### config.mk
export PLATFORM = ihp-sg13g2
export DESIGN_NAME = pipeline_hazard_ctrl_flat
export DESIGN_NICKNAME = d
export VERILOG_FILES = /design/src/rtl/pipeline_hazard_ctrl_if.sv /design/src/rtl/pipeline_hazard_ctrl.sv /design/src/flat_wrapper.sv
export SDC_FILE = /design/constraint.sdc
export NUM_CORES = 1
export LEC_CHECK = 0
export ABC_AREA = 1
export ABC_CLOCK_PERIOD_IN_PS = 1500
export BUFFER_PORTS_ARGS = -buffer_cell sg13g2_buf_2
export CORE_AREA = 20 20 83 86
export CTS_BUF_LIST = sg13g2_buf_4
export DETAILED_ROUTE_END_ITERATION = 16
export DIE_AREA = 0 0 103 106
export PLACE_DENSITY = 0.77
export SLEW_MARGIN = 20
export SYNTH_ARGS = -nofsm -noshare
export SYNTH_HDL_FRONTEND = slang
export SYNTH_SLANG_ARGS = --single-unit
### constraint.sdc
create_clock -name i_clk -period 1.5 [get_ports i_clk]
set_clock_uncertainty 0.05 [all_clocks]
set_input_delay 0.3 -clock i_clk [delete_from_list [all_inputs] [get_ports i_clk]]
set_output_delay 0.3 -clock i_clk [all_outputs]
set_load 0.01 [all_outputs]
### src/rtl/pipeline_hazard_ctrl_if.sv
// pipeline_hazard_ctrl_if: pipeline-side signals of the hazard controller; HAZARD_PERF_EN adds the perf counters
interface pipeline_hazard_ctrl_if;
  logic [4:0] addr_rs_d, addr_rt_d, addr_rs_e, addr_rt_e, addr_wr_e, addr_wr_m, addr_wr_w;
  logic con_branch_d, con_ifbranch_d, con_jump_d, con_mduse_d;
  logic con_regwrite_e, con_memread_e, con_mdstart_e;
  logic con_regwrite_m, con_memread_m, con_regwrite_w;
  logic stall_f, stall_d, flush_d, flush_e, fwd_rs_d, fwd_rt_d, mdu_busy;
  logic [1:0] fwd_rs_e, fwd_rt_e;
`ifdef HAZARD_PERF_EN
  logic [31:0] stall_cnt, flush_cnt;
`endif
  modport master (
    output addr_rs_d, addr_rt_d, addr_rs_e, addr_rt_e, addr_wr_e, addr_wr_m, addr_wr_w,
    output con_branch_d, con_ifbranch_d, con_jump_d, con_mduse_d,
    output con_regwrite_e, con_memread_e, con_mdstart_e,
    output con_regwrite_m, con_memread_m, con_regwrite_w,
    input stall_f, stall_d, flush_d, flush_e, fwd_rs_d, fwd_rt_d, fwd_rs_e, fwd_rt_e, mdu_busy
`ifdef HAZARD_PERF_EN
    , input stall_cnt, flush_cnt
`endif
  );
  modport slave (
    input addr_rs_d, addr_rt_d, addr_rs_e, addr_rt_e, addr_wr_e, addr_wr_m, addr_wr_w,
    input con_branch_d, con_ifbranch_d, con_jump_d, con_mduse_d,
    input con_regwrite_e, con_memread_e, con_mdstart_e,
    input con_regwrite_m, con_memread_m, con_regwrite_w,
    output stall_f, stall_d, flush_d, flush_e, fwd_rs_d, fwd_rt_d, fwd_rs_e, fwd_rt_e, mdu_busy
`ifdef HAZARD_PERF_EN
    , output stall_cnt, flush_cnt
`endif
  );
endinterface

### src/rtl/pipeline_hazard_ctrl.sv
// pipeline_hazard_ctrl: stall/flush/forward control for the 5-stage MIPS pipeline plus mult/div busy tracking
// HAZARD_PERF_EN adds registered stall/flush cycle counters.
module pipeline_hazard_ctrl #(
  parameter int MDU_CYCLES = 4
) (
  input logic i_clk,
  input logic i_nrst,
  pipeline_hazard_ctrl_if.slave hz
);
  typedef enum logic {IDLE, BUSY} state_t;
  localparam logic [5:0] cnt_load = 6'(MDU_CYCLES - 1);
  state_t state, state_nx;
  logic [5:0] cnt, cnt_nx;
  logic lw_stall, br_stall, md_stall, stall, flush;
  function automatic logic hit(input logic [4:0] a, input logic [4:0] b);
    return a != 5'd0 && a == b;
  endfunction
  function automatic logic [1:0] fwd_sel(input logic [4:0] r, input logic rw_m, input logic [4:0] wr_m,
                                         input logic rw_w, input logic [4:0] wr_w);
    return (rw_m && hit(wr_m, r)) ? 2'b10 : (rw_w && hit(wr_w, r)) ? 2'b01 : 2'b00;
  endfunction
  assign lw_stall = hz.con_memread_e && (hit(hz.addr_wr_e, hz.addr_rs_d) || hit(hz.addr_wr_e, hz.addr_rt_d));
  assign br_stall = hz.con_branch_d &&
                    ((hz.con_regwrite_e && (hit(hz.addr_wr_e, hz.addr_rs_d) || hit(hz.addr_wr_e, hz.addr_rt_d))) ||
                     (hz.con_memread_m && (hit(hz.addr_wr_m, hz.addr_rs_d) || hit(hz.addr_wr_m, hz.addr_rt_d))));
  assign md_stall = hz.con_mduse_d && (state == BUSY || hz.con_mdstart_e);
  // Every combinational output is gated so the async reset clears it immediately.
  assign stall = i_nrst && (lw_stall || br_stall || md_stall);
  assign flush = i_nrst && (hz.con_ifbranch_d || hz.con_jump_d) && !stall;
  assign hz.stall_f = stall;
  assign hz.stall_d = stall;
  assign hz.flush_e = stall;
  assign hz.flush_d = flush;
  assign hz.fwd_rs_d = i_nrst && hz.con_regwrite_m && !hz.con_memread_m && hit(hz.addr_wr_m, hz.addr_rs_d);
  assign hz.fwd_rt_d = i_nrst && hz.con_regwrite_m && !hz.con_memread_m && hit(hz.addr_wr_m, hz.addr_rt_d);
  assign hz.fwd_rs_e = i_nrst ? fwd_sel(hz.addr_rs_e, hz.con_regwrite_m, hz.addr_wr_m, hz.con_regwrite_w, hz.addr_wr_w) : 2'b00;
  assign hz.fwd_rt_e = i_nrst ? fwd_sel(hz.addr_rt_e, hz.con_regwrite_m, hz.addr_wr_m, hz.con_regwrite_w, hz.addr_wr_w) : 2'b00;
  assign hz.mdu_busy = state == BUSY;
  always_ff @(posedge i_clk or negedge i_nrst)
    if (!i_nrst) begin
      state <= IDLE;
      cnt <= 6'd0;
    end else begin
      state <= state_nx;
      cnt <= cnt_nx;
    end
  // A start while busy reloads the count rather than being ignored.
  always_comb begin
    state_nx = state;
    cnt_nx = cnt;
    if (hz.con_mdstart_e) begin
      state_nx = BUSY;
      cnt_nx = cnt_load;
    end else if (state == BUSY) begin
      state_nx = cnt == 6'd0 ? IDLE : BUSY;
      cnt_nx = cnt == 6'd0 ? 6'd0 : cnt - 6'd1;
    end
  end
`ifdef HAZARD_PERF_EN
  logic [31:0] stall_cnt, flush_cnt;
  always_ff @(posedge i_clk or negedge i_nrst)
    if (!i_nrst) begin
      stall_cnt <= 32'd0;
      flush_cnt <= 32'd0;
    end else begin
      stall_cnt <= stall_cnt + 32'(stall);
      flush_cnt <= flush_cnt + 32'(flush);
    end
  assign hz.stall_cnt = stall_cnt;
  assign hz.flush_cnt = flush_cnt;
`endif
endmodule

### src/flat_wrapper.sv
// flat-port wrapper written by rule: the top's interface ports become plain ports
module pipeline_hazard_ctrl_flat 
#(
  parameter int MDU_CYCLES = 4
)
  (i_clk, i_nrst, hz_addr_rs_d, hz_addr_rt_d, hz_addr_rs_e, hz_addr_rt_e, hz_addr_wr_e, hz_addr_wr_m, hz_addr_wr_w, hz_con_branch_d, hz_con_ifbranch_d, hz_con_jump_d, hz_con_mduse_d, hz_con_regwrite_e, hz_con_memread_e, hz_con_mdstart_e, hz_con_regwrite_m, hz_con_memread_m, hz_con_regwrite_w, hz_stall_f, hz_stall_d, hz_flush_d, hz_flush_e, hz_fwd_rs_d, hz_fwd_rt_d, hz_fwd_rs_e, hz_fwd_rt_e, hz_mdu_busy);
  pipeline_hazard_ctrl_if hz_i ();
  input logic i_clk;
  input logic i_nrst;
  input wire logic [$bits(hz_i.addr_rs_d)-1:0] hz_addr_rs_d;
  input wire logic [$bits(hz_i.addr_rt_d)-1:0] hz_addr_rt_d;
  input wire logic [$bits(hz_i.addr_rs_e)-1:0] hz_addr_rs_e;
  input wire logic [$bits(hz_i.addr_rt_e)-1:0] hz_addr_rt_e;
  input wire logic [$bits(hz_i.addr_wr_e)-1:0] hz_addr_wr_e;
  input wire logic [$bits(hz_i.addr_wr_m)-1:0] hz_addr_wr_m;
  input wire logic [$bits(hz_i.addr_wr_w)-1:0] hz_addr_wr_w;
  input wire logic [$bits(hz_i.con_branch_d)-1:0] hz_con_branch_d;
  input wire logic [$bits(hz_i.con_ifbranch_d)-1:0] hz_con_ifbranch_d;
  input wire logic [$bits(hz_i.con_jump_d)-1:0] hz_con_jump_d;
  input wire logic [$bits(hz_i.con_mduse_d)-1:0] hz_con_mduse_d;
  input wire logic [$bits(hz_i.con_regwrite_e)-1:0] hz_con_regwrite_e;
  input wire logic [$bits(hz_i.con_memread_e)-1:0] hz_con_memread_e;
  input wire logic [$bits(hz_i.con_mdstart_e)-1:0] hz_con_mdstart_e;
  input wire logic [$bits(hz_i.con_regwrite_m)-1:0] hz_con_regwrite_m;
  input wire logic [$bits(hz_i.con_memread_m)-1:0] hz_con_memread_m;
  input wire logic [$bits(hz_i.con_regwrite_w)-1:0] hz_con_regwrite_w;
  output wire logic [$bits(hz_i.stall_f)-1:0] hz_stall_f;
  output wire logic [$bits(hz_i.stall_d)-1:0] hz_stall_d;
  output wire logic [$bits(hz_i.flush_d)-1:0] hz_flush_d;
  output wire logic [$bits(hz_i.flush_e)-1:0] hz_flush_e;
  output wire logic [$bits(hz_i.fwd_rs_d)-1:0] hz_fwd_rs_d;
  output wire logic [$bits(hz_i.fwd_rt_d)-1:0] hz_fwd_rt_d;
  output wire logic [$bits(hz_i.fwd_rs_e)-1:0] hz_fwd_rs_e;
  output wire logic [$bits(hz_i.fwd_rt_e)-1:0] hz_fwd_rt_e;
  output wire logic [$bits(hz_i.mdu_busy)-1:0] hz_mdu_busy;
  assign hz_i.addr_rs_d = hz_addr_rs_d;
  assign hz_i.addr_rt_d = hz_addr_rt_d;
  assign hz_i.addr_rs_e = hz_addr_rs_e;
  assign hz_i.addr_rt_e = hz_addr_rt_e;
  assign hz_i.addr_wr_e = hz_addr_wr_e;
  assign hz_i.addr_wr_m = hz_addr_wr_m;
  assign hz_i.addr_wr_w = hz_addr_wr_w;
  assign hz_i.con_branch_d = hz_con_branch_d;
  assign hz_i.con_ifbranch_d = hz_con_ifbranch_d;
  assign hz_i.con_jump_d = hz_con_jump_d;
  assign hz_i.con_mduse_d = hz_con_mduse_d;
  assign hz_i.con_regwrite_e = hz_con_regwrite_e;
  assign hz_i.con_memread_e = hz_con_memread_e;
  assign hz_i.con_mdstart_e = hz_con_mdstart_e;
  assign hz_i.con_regwrite_m = hz_con_regwrite_m;
  assign hz_i.con_memread_m = hz_con_memread_m;
  assign hz_i.con_regwrite_w = hz_con_regwrite_w;
  assign hz_stall_f = hz_i.stall_f;
  assign hz_stall_d = hz_i.stall_d;
  assign hz_flush_d = hz_i.flush_d;
  assign hz_flush_e = hz_i.flush_e;
  assign hz_fwd_rs_d = hz_i.fwd_rs_d;
  assign hz_fwd_rt_d = hz_i.fwd_rt_d;
  assign hz_fwd_rs_e = hz_i.fwd_rs_e;
  assign hz_fwd_rt_e = hz_i.fwd_rt_e;
  assign hz_mdu_busy = hz_i.mdu_busy;
  pipeline_hazard_ctrl #(.MDU_CYCLES(MDU_CYCLES)) u_core (.i_clk(i_clk), .i_nrst(i_nrst), .hz(hz_i));
endmodule
==> impl_metrics.py, run 1 <==
metrics = {
    "setup_path": {
        "critical_path_arrival_ns": 1.10,
        "crit_chain": "buf_4, nand3b_1, nor2b_2, buf_1, nor4_1, and2_1, buf_2",
        "critPathLaunchType": "primary input",
        "cp_max_fo": 5,
        "critPathSlowestCell": "nor4_1",
        "path_class": "in2out",
        "cp.required_ns": 1.15,
        "max_stage_delay_ns": 0.24,
        "cp-end-kind": "output pin",
    },
    "floorplanning": {
        "core_mm2": 0.00377,
        "n_tap_cell": 0,
        "die_w_um": 103,
        "die-area_mm2": 0.0109,
        "ios": 58,
        "die_height_um": 106,
        "row_count": 16,
        "start_util": 0.468,
    },
    "clock_tree": {
        "cts_hold_buf": 0,
        "cts_sinks": 7,
        "clkTransAtPathRegs_ns": 0.03,
        "root_buffer": "buf_4",
        "cts_made_buffers": 3,
        "htree_num_levels": 1,
        "clk_path_buf_depth": 2,
        "tritoncts": "built",
        "clkLatencyLatePin_ns": 0.16,
    },
    "finish": {
        "fin_nets": 269,
        "drive_gt1_frac": 0.339,
        "final_cells": 221,
        "n_antenna_cell": 0,
        "syn_to_final_growth_pct": 37.4,
        "n_fill_cell": 217,
    },
    "timing": {
        "clock.fmax_mhz": 690,
        "drv_slew": 0,
        "hold_viol": 0,
        "tightest_slew_ns": 0.254,
        "drv_fanout": 0,
        "fin_crit_sh": 0.966,
        "tns_ns": 0,
        "slew_headroom": 0.899,
        "fin_crit_ns": 1.45,
        "setup_violations": 0,
        "hold-worst-slack_ns": 0.244,
    },
    "power_and_ir_drop": {
        "peakVddDrop_v": 0.00235,
        "p_leak_nw": 98.0,
        "powerDensity_mw_per_mm2": 300,
    },
    "global_route": {
        "grt_pass1_vias": 1260,
        "antenna_found_initial": 0,
        "grt_pass1_wl_um": 7880,
        "grtUsageTotal": 0.0644,
        "grt-ovfl-total": 0,
        "grt_max_degree": 7,
    },
    "logic_synthesis": {
        "yosysWarningCount": 1,
        "yosysTopAreaCell": "dfrbpq_1",
        "synth_top_area_frac": 0.194,
        "synth.distinct_cells": 22,
        "synthMostInstantiatedCell": "nand2_1",
        "avgSynthCellArea_um2": 11.3,
        "yosysSeqAreaShare": 0.194,
        "ys_ff_latch": 7,
        "netlist_area_mm2": 0.00177,
        "synth_fp_nets": 204,
        "synthCells": 157,
        "synth_top_cells_by_count": "26 x nand2_1, 18 x inv_1, 18 x xnor2_1, 14 x nor2_1, 12 x xor2_1",
        "synth.area.top_cells": "dfrbpq_1 19%, xnor2_1 15%, nand2_1 11%",
        "synth_flop_cell": "dfrbpq_1",
    },
    "hold_path": {
        "hp-class": "in2reg",
    },
    "place": {
        "post-place-cells": 214,
        "numPortBuffers": 57,
        "routabilityCongestion": 0.600,
        "dp_hpwl_um": 4530,
    },
    "route": {
        "drt-pass1-iter-count": 4,
        "via_per_inst": 5.59,
        "drtIter0Drc": 88,
        "vias": 1236,
        "wl_metal3_um": 2360,
        "top_layer": "Metal4",
        "routedWlPerCell_um": 23.2,
        "wirelength_metal2_um": 2560,
        "drc": 0,
        "antenna_left": 0,
        "route.metal4.wl_um": 208,
        "wirelength_um": 5120,
    },
    "job": {
        "drv_cap": 0,
    },
    "run_status": {
        "status": "complete, no violations",
    },
}
cell families (layout without fill, tap and decap cells):
family / count (synthesis) / count (layout) / synth area share
xor gates and xnor gates: 30 / 30 / 0.246
and+or+nand+nor: 76 / 76 / 0.368
buffers and inverters: 21 / 85 / 0.0678
AOI/OAI and AO/OA: 23 / 23 / 0.124
DFF: 7 / 7 / 0.194
critical path, delay by kind of cell:
kind                   cells  cell delay, ns
AND/OR/NAND/NOR            4            0.54
buffers and inverters      3            0.26
per-layer routing:
layer | vias to the layer above | global-route usage
Metal1 | 650 | -
Metal2 | 541 | 0.161
Metal3 | 45 | 0.104
Metal4 | 0 | 0.00138
Metal5 | - | 0
repair_timing:
action / CTS / global route
setup buffers: 0 / 3
resized for setup: 0 / 18
endpoints found under the setup margin: 0 / 5
stage by stage:
stage / instance area [µm²] / worst slack (ns) / power (mW) / util
after floorplan: 1770 / 0.181 / 0.487 / -
after global placement: 2280 / 0.0385 / 0.587 / 0.605
after detailed placement: 2280 / 0.00577 / 0.597 / 0.605
after CTS: 2330 / 0.00368 / 0.717 / 0.618
after global routing: 2430 / -0.00447 / 0.767 / 0.643
final: 2430 / 0.0508 / 0.728 / 0.643
final timing paths:
path                             startpoint              to  slack, ns  cells after the start
max                         hz_addr_wr_m[1]  hz_fwd_rt_e[1]       0.05                      7
min reg2reg                   u_core.cnt[5]   u_core.cnt[5]       0.25                      2
min in group asynchronous            i_nrst   u_core.cnt[0]       0.29                      1
min                        hz_con_mdstart_e   u_core.cnt[5]       0.24                      2
max reg2reg                   u_core.cnt[0]   u_core.cnt[0]       0.43                      5
max in group asynchronous            i_nrst   u_core.cnt[2]       0.92                      2
report_power, final:
part	internal, mW	switching, mW
clock network	0.0750	0.0434
registers	0.308	0.0240
logic	0.133	0.145
total	0.516	0.212
registers in the layout (all words and copies together), names as in the netlist:
register            flops
u_core.cnt              6
u_core.hz.mdu_busy      1
cell type report:
cell class | count | area (µm²) | area share
repair buffers | 62 | 581 | 0.239
inverters | 19 | 114 | 0.0471
flip-flops and latches | 7 | 343 | 0.141
clock buffers | 3 | 43.5 | 0.0179
clock inverters | 1 | 5.44 | 0.00224
multi-input cells | 129 | 1340 | 0.552
placed cells by master (no fill, tap or decap), types with 5 or more instances in the layout:
| master | n |
|---|---|
| a21oi_1 | 7 |
| xor2_1 | 12 |
| nand2b_1 | 7 |
| inv_1 | 18 |
| buf_4 | 8 |
| xnor2_1 | 18 |
| nor2_1 | 10 |
| nor2_2 | 5 |
| buf_1 | 5 |
| o21ai_1 | 10 |
| nor4_1 | 7 |
| buf_2 | 52 |
| nand2_1 | 22 |
| nand3_1 | 8 |
| a22oi_1 | 6 |
| dfrbpq_1 | 7 |
(Power assumes the default switching activity.)
==> run 2: changes to the inputs <==
--- a/config.mk
+++ b/config.mk
@@ -6,7 +6,7 @@
 export NUM_CORES = 1
 export LEC_CHECK = 0
 export ABC_AREA = 1
-export ABC_CLOCK_PERIOD_IN_PS = 1500
+export ABC_CLOCK_PERIOD_IN_PS = 1630
 export BUFFER_PORTS_ARGS = -buffer_cell sg13g2_buf_2
 export CORE_AREA = 20 20 83 86
 export CTS_BUF_LIST = sg13g2_buf_4
==> constraint.sdc (replaced) <==
create_clock -name i_clk -period 1.63 [get_ports i_clk]
set_clock_uncertainty 0.05 [all_clocks]
set_input_delay 0.326 -clock i_clk [delete_from_list [all_inputs] [get_ports i_clk]]
set_output_delay 0.326 -clock i_clk [all_outputs]
set_load 0.01 [all_outputs]
==> impl_metrics.py, run 2 (synthesis gave the netlist of run 1 again) <==
metrics = {
    "clock_tree": {
        "clkTransAtPathRegs_ns": 0.03,
        "clkLatencyLatePin_ns": 0.16,
        "htree_num_levels": 1,
        "root_buffer": "buf_4",
        "tritoncts": "built",
        "cts_made_buffers": 3,
        "clk_path_buf_depth": 2,
        "cts_sinks": 7,
    },
    "route": {
        "vias": 1208,
        "via_per_inst": 5.54,
        "drtIter0Drc": 38,
        "drt-pass1-iter-count": 4,
        "routedWlPerCell_um": 23.1,
        "drc": 0,
        "antenna_left": 0,
        "wirelength_um": 5030,
    },
    "place": {
        "post-place-cells": 213,
        "postPlaceCellArea_mm2": 0.00228,
        "dp_hpwl_um": 4420,
        "routabilityCongestion": 0.591,
        "numPortBuffers": 57,
        "place_worst_setup_slack_ns": 0.0751,
    },
    "timing": {
        "setup_slack_ns": 0.0970,
        "hold_viol": 0,
        "drv_fanout": 0,
        "clock.fmax_mhz": 652,
        "slew_headroom": 0.913,
        "setup_violations": 0,
        "fin_crit_ns": 1.53,
        "tightest_slew_ns": 0.219,
        "hold-worst-slack_ns": 0.245,
        "fin_crit_sh": 0.940,
        "drv_slew": 0,
        "tns_ns": 0,
    },
    "finish": {
        "final_common_cell": "buf_2",
        "drive_gt1_frac": 0.303,
        "fin_nets": 266,
        "final_util": 0.620,
        "layout_common_cells": "58 x buf_2, 26 x nand2_1, 19 x inv_1",
        "largest_register": "u_core.cnt",
        "final_cells": 218,
        "stdcell_area_mm2": 0.00234,
        "largest_reg_flops": 6,
        "syn_to_final_growth_pct": 32.3,
        "n_antenna_cell": 0,
    },
    "global_route": {
        "grt_max_degree": 8,
        "gr-usage-metal4": 0.00276,
        "grt_pass1_wl_um": 7920,
        "antenna_found_initial": 0,
        "grt-ovfl-total": 0,
        "grtUsagemetal2": 0.167,
        "grt_pass1_vias": 1311,
        "grtUsageTotal": 0.0648,
        "grt_busiest_layer": "Metal2",
        "metal3_usage": 0.100,
    },
    "setup_path": {
        "cp-end-kind": "output pin",
        "cp_max_fo": 5,
        "critical_path_arrival_ns": 1.16,
        "cp.required_ns": 1.25,
        "timing.rr.start": "u_core.cnt[0]",
        "r2r_slack_ns": 0.58,
        "ff2ff_path_depth": 5,
        "critPathLaunchType": "primary input",
        "path_class": "in2out",
        "rr_endpoint": "u_core.cnt[0]",
    },
    "job": {
        "drv_cap": 0,
    },
    "power_and_ir_drop": {
        "power_mw": 0.661,
        "peakVddDrop_v": 0.00146,
        "p_leak_nw": 99.4,
        "powerDensity_mw_per_mm2": 283,
    },
    "floorplanning": {
        "ios": 58,
        "die-area_mm2": 0.0109,
        "start_util": 0.468,
        "row_count": 16,
        "core_mm2": 0.00377,
        "die_height_um": 106,
        "die_w_um": 103,
        "n_tap_cell": 0,
    },
    "hold_path": {
        "hp-class": "reg2reg",
        "hold_path.startpoint": "u_core.cnt[5]",
        "whs_endpoint": "u_core.cnt[5]",
        "min_path_cells": 2,
    },
    "run_status": {
        "status": "complete, no violations",
    },
}
[run 2: cell count changes in the layout (fill, tap and decap cells not counted), moves of 2 or more]
cell	previous run	this run
buf_1	5	1
inv_4	2	0
nand2_1	22	26
buf_4	8	3
nor2_2	5	1
nand2_2	4	0
nor2_1	10	14
buf_2	52	58
[run 2: worst max-delay path by stage]
stage                 end  slack [ns]             from
3_5_place_dp   hz_stall_d        0.08  hz_addr_wr_m[3]
3_3_place_gp   hz_stall_f        0.14  hz_addr_wr_m[3]
5_1_grt        hz_flush_d      -0.005  hz_addr_wr_m[3]
2_1_floorplan  hz_stall_d        0.26  hz_addr_wr_m[3]
4_1_cts        hz_stall_d        0.07  hz_addr_wr_m[3]
6_report       hz_stall_d         0.1  hz_addr_wr_m[3]
[run 2: routing by layer]
metal / wire [µm] / vias up
Metal5: 0 / -
Metal2: 2660 / 547
Metal1: - / 640
Metal3: 2250 / 21
Metal4: 119 / 0
[run 2: worst max-delay path, stage by stage]
cell	delay (ns)
buf_2	0.09
inv_1	0.07
nand3b_1	0.11
nor2b_2	0.10
nor2_1	0.05
nand2_1	0.05
nand2_1	0.05
nand2b_1	0.05
nor2b_1	0.12
nor2b_2	0.05
buf_2	0.09
[run 2: report_power, final]
| group | total, mW | internal (mW) | switching (mW) |
|---|---|---|---|
| sequential | 0.305 | 0.283 | 0.0220 |
| clock | 0.109 | 0.0690 | 0.0403 |
| combinational | 0.247 | 0.117 | 0.130 |
[run 2: cell type report]
class,count,area (µm²)
Multi-Input combinational cell,129,1310
Clock buffer,3,43.5
Inverter,19,105
Fill cell,227,1440
Timing Repair Buffer,59,533
Sequential cell,7,343
Clock inverter,1,5.44
[run 2: repair_timing]
item | 4_1_cts | 5_1_grt
endpoints found under the setup margin | 0 | 4
setup buffers | 0 | 1
gates resized for setup | 0 | 1
hold buffers | 0 | 0
==> run 3: changes to the inputs <==
--- a/config.mk
+++ b/config.mk
@@ -6,12 +6,12 @@
 export NUM_CORES = 1
 export LEC_CHECK = 0
 export ABC_AREA = 1
-export ABC_CLOCK_PERIOD_IN_PS = 1630
+export ABC_CLOCK_PERIOD_IN_PS = 1900
 export BUFFER_PORTS_ARGS = -buffer_cell sg13g2_buf_2
-export CORE_AREA = 20 20 83 86
+export CORE_AREA = 18 18 81 84
 export CTS_BUF_LIST = sg13g2_buf_4
 export DETAILED_ROUTE_END_ITERATION = 16
-export DIE_AREA = 0 0 103 106
+export DIE_AREA = 0 0 99 102
 export PLACE_DENSITY = 0.77
 export SLEW_MARGIN = 20
 export SYNTH_ARGS = -nofsm -noshare
==> constraint.sdc (replaced) <==
create_clock -name i_clk -period 1.9 [get_ports i_clk]
set_clock_uncertainty 0.05 [all_clocks]
set_input_delay 0.38 -clock i_clk [delete_from_list [all_inputs] [get_ports i_clk]]
set_output_delay 0.38 -clock i_clk [all_outputs]
set_load 0.01 [all_outputs]
==> impl_metrics.py, run 3 (synthesis gave the netlist of run 1 again) <==
metrics = {
    "run_status": {
        "status": "complete, no violations",
    },
    "power_and_ir_drop": {
        "switching_share": 0.282,
        "p_int_mw": 0.402,
        "comb_power_share": 0.364,
        "pwr-share-seq": 0.466,
        "peakVddDrop_v": 0.000724,
        "clockPowerShare": 0.170,
        "powerDensity_mw_per_mm2": 241,
        "switching_power_mw": 0.158,
        "p_leak_nw": 115,
    },
    "route": {
        "drt-pass1-iter-count": 4,
        "vias": 1130,
        "routedWlPerCell_um": 20.4,
        "wirelength_metal2_um": 2260,
        "top_layer": "Metal4",
        "route.metal4.wl_um": 101,
        "drc": 0,
        "wl_metal3_um": 2060,
        "wirelength_um": 4420,
        "drtIter0Drc": 29,
        "via_per_inst": 5.21,
        "antenna_left": 0,
    },
    "timing": {
        "slew_headroom": 0.909,
        "rsz0062_at_grt": "no",
        "clock.fmax_mhz": 609,
        "fin_crit_ns": 1.64,
        "setup_violations": 0,
        "fin_crit_sh": 0.864,
        "hold_viol": 0,
        "drv_fanout": 0,
        "drv_slew": 0,
        "tns_ns": 0,
        "tightest_slew_ns": 0.229,
    },
    "clock_tree": {
        "clkLatencyLatePin_ns": 0.16,
        "cts_hold_buf": 0,
        "tritoncts": "built",
        "cts-resized-gates": 0,
        "cts_made_buffers": 3,
        "root_buffer": "buf_4",
        "clk_path_buf_depth": 2,
        "clkTransAtPathRegs_ns": 0.04,
        "post-cts-setup-buffers": 0,
        "htree_num_levels": 1,
        "cts_sinks": 7,
    },
    "setup_path": {
        "max_stage_delay_ns": 0.12,
        "path_class": "in2out",
        "cp.required_ns": 1.47,
        "timing.rr.start": "u_core.cnt[0]",
        "critPathLaunchType": "primary input",
        "crit_chain": "buf_2, inv_1, nand3b_1, nor2b_2, nor2_1, nand2_1, nand2_1, nand2b_1, nor2b_1, nor2b_1, buf_2",
        "critPathSlowestCell": "nand3b_1",
        "critical_path_arrival_ns": 1.21,
        "ff2ff_path_depth": 5,
        "rr_endpoint": "u_core.cnt[0]",
        "crit_buf_inv": 3,
        "cp_max_fo": 5,
        "r2r_slack_ns": 0.88,
        "cp-end-kind": "output pin",
        "crit_family": "simple AND/OR/NAND/NOR gates",
    },
    "global_route": {
        "grt_max_degree": 9,
        "grtUsageTotal": 0.0635,
        "grt-ovfl-total": 0,
        "antenna_found_initial": 0,
        "grt_pass1_wl_um": 7230,
        "grt_pass1_vias": 1229,
    },
    "finish": {
        "final_cells": 217,
        "final_common_cell": "buf_2",
        "largest_reg_flops": 6,
        "n_antenna_cell": 0,
        "largest_register": "u_core.cnt",
        "layout_common_cells": "57 x buf_2, 26 x nand2_1, 19 x inv_1",
        "fin_nets": 265,
        "drive_gt1_frac": 0.295,
        "syn_to_final_growth_pct": 31.6,
    },
    "floorplanning": {
        "start_util": 0.441,
        "die_height_um": 102,
        "n_tap_cell": 0,
        "ios": 58,
        "row_count": 17,
        "die_w_um": 99,
        "core_mm2": 0.00401,
        "die-area_mm2": 0.0101,
    },
    "place": {
        "dp_hpwl_um": 3930,
        "numPortBuffers": 57,
        "post-place-cells": 213,
        "routabilityCongestion": 0.556,
    },
    "hold_path": {
        "whs_endpoint": "u_core.cnt[5]",
        "hp-class": "reg2reg",
        "hold_path.startpoint": "u_core.cnt[5]",
        "min_path_cells": 2,
    },
    "job": {
        "drv_cap": 0,
    },
}
[run 3: cell count changes in the layout (fill, tap and decap cells not counted)]
cell	change
nor2b_1	+1
nor2b_2	-1
buf_2	-1
[run 3: routing by layer]
metal / vias up / global-route usage
Metal1: 634 / -
Metal3: 14 / 0.106
Metal4: 0 / 0
Metal5: - / 0
Metal2: 482 / 0.152
[run 3: through the flow]
step / area [µm²] / hold slack, ns / utilization / setup WS [ns] / power (mW)
after floorplan: 1770 / 0.218 / - / 0.421 / 0.385
after global placement: 2280 / 0.231 / 0.568 / 0.262 / 0.464
final: 2330 / 0.243 / 0.580 / 0.258 / 0.560
after global routing: 2330 / 0.268 / 0.580 / 0.0766 / 0.603
after detailed placement: 2280 / 0.234 / 0.568 / 0.265 / 0.467
after CTS: 2330 / 0.245 / 0.580 / 0.260 / 0.565
[run 3: power by group through the flow]
stage               logic, mW  clock network (mW)  registers [mW]
finish                  0.204              0.0953           0.261
global route            0.230               0.107           0.266
CTS                     0.203              0.0996           0.262
detailed placement      0.202                   0           0.264
global placement        0.201                   0           0.263
floorplan               0.124                   0           0.261
[run 3: worst max path at each step]
stage | startpoint | end | depth (start not counted)
final | hz_addr_wr_m[3] | hz_stall_d | 11
after CTS | hz_addr_wr_m[3] | hz_stall_d | 11
after floorplan | hz_addr_wr_m[3] | hz_stall_d | 8
after detailed placement | hz_addr_wr_m[3] | hz_stall_d | 11
after global routing | hz_addr_wr_m[3] | hz_flush_e | 11
after global placement | hz_addr_wr_m[3] | hz_flush_e | 11
[run 3: area by class of cell]
type	count	area (µm²)
fill	248	1680
multi-input combinational	129	1300
timing repair buffer	58	524
sequential	7	343
inverter	19	105
clock buffer	3	43.5
clock inverter	1	5.44
[run 3: tightest hold or removal path, delay by kind of cell, from the launching register on]
kind,cells,cell delay [ns]
AND/OR/NAND/NOR,1,0.03
AO/OA/AOI/OAI,1,0.04
flip-flops,1,0.19
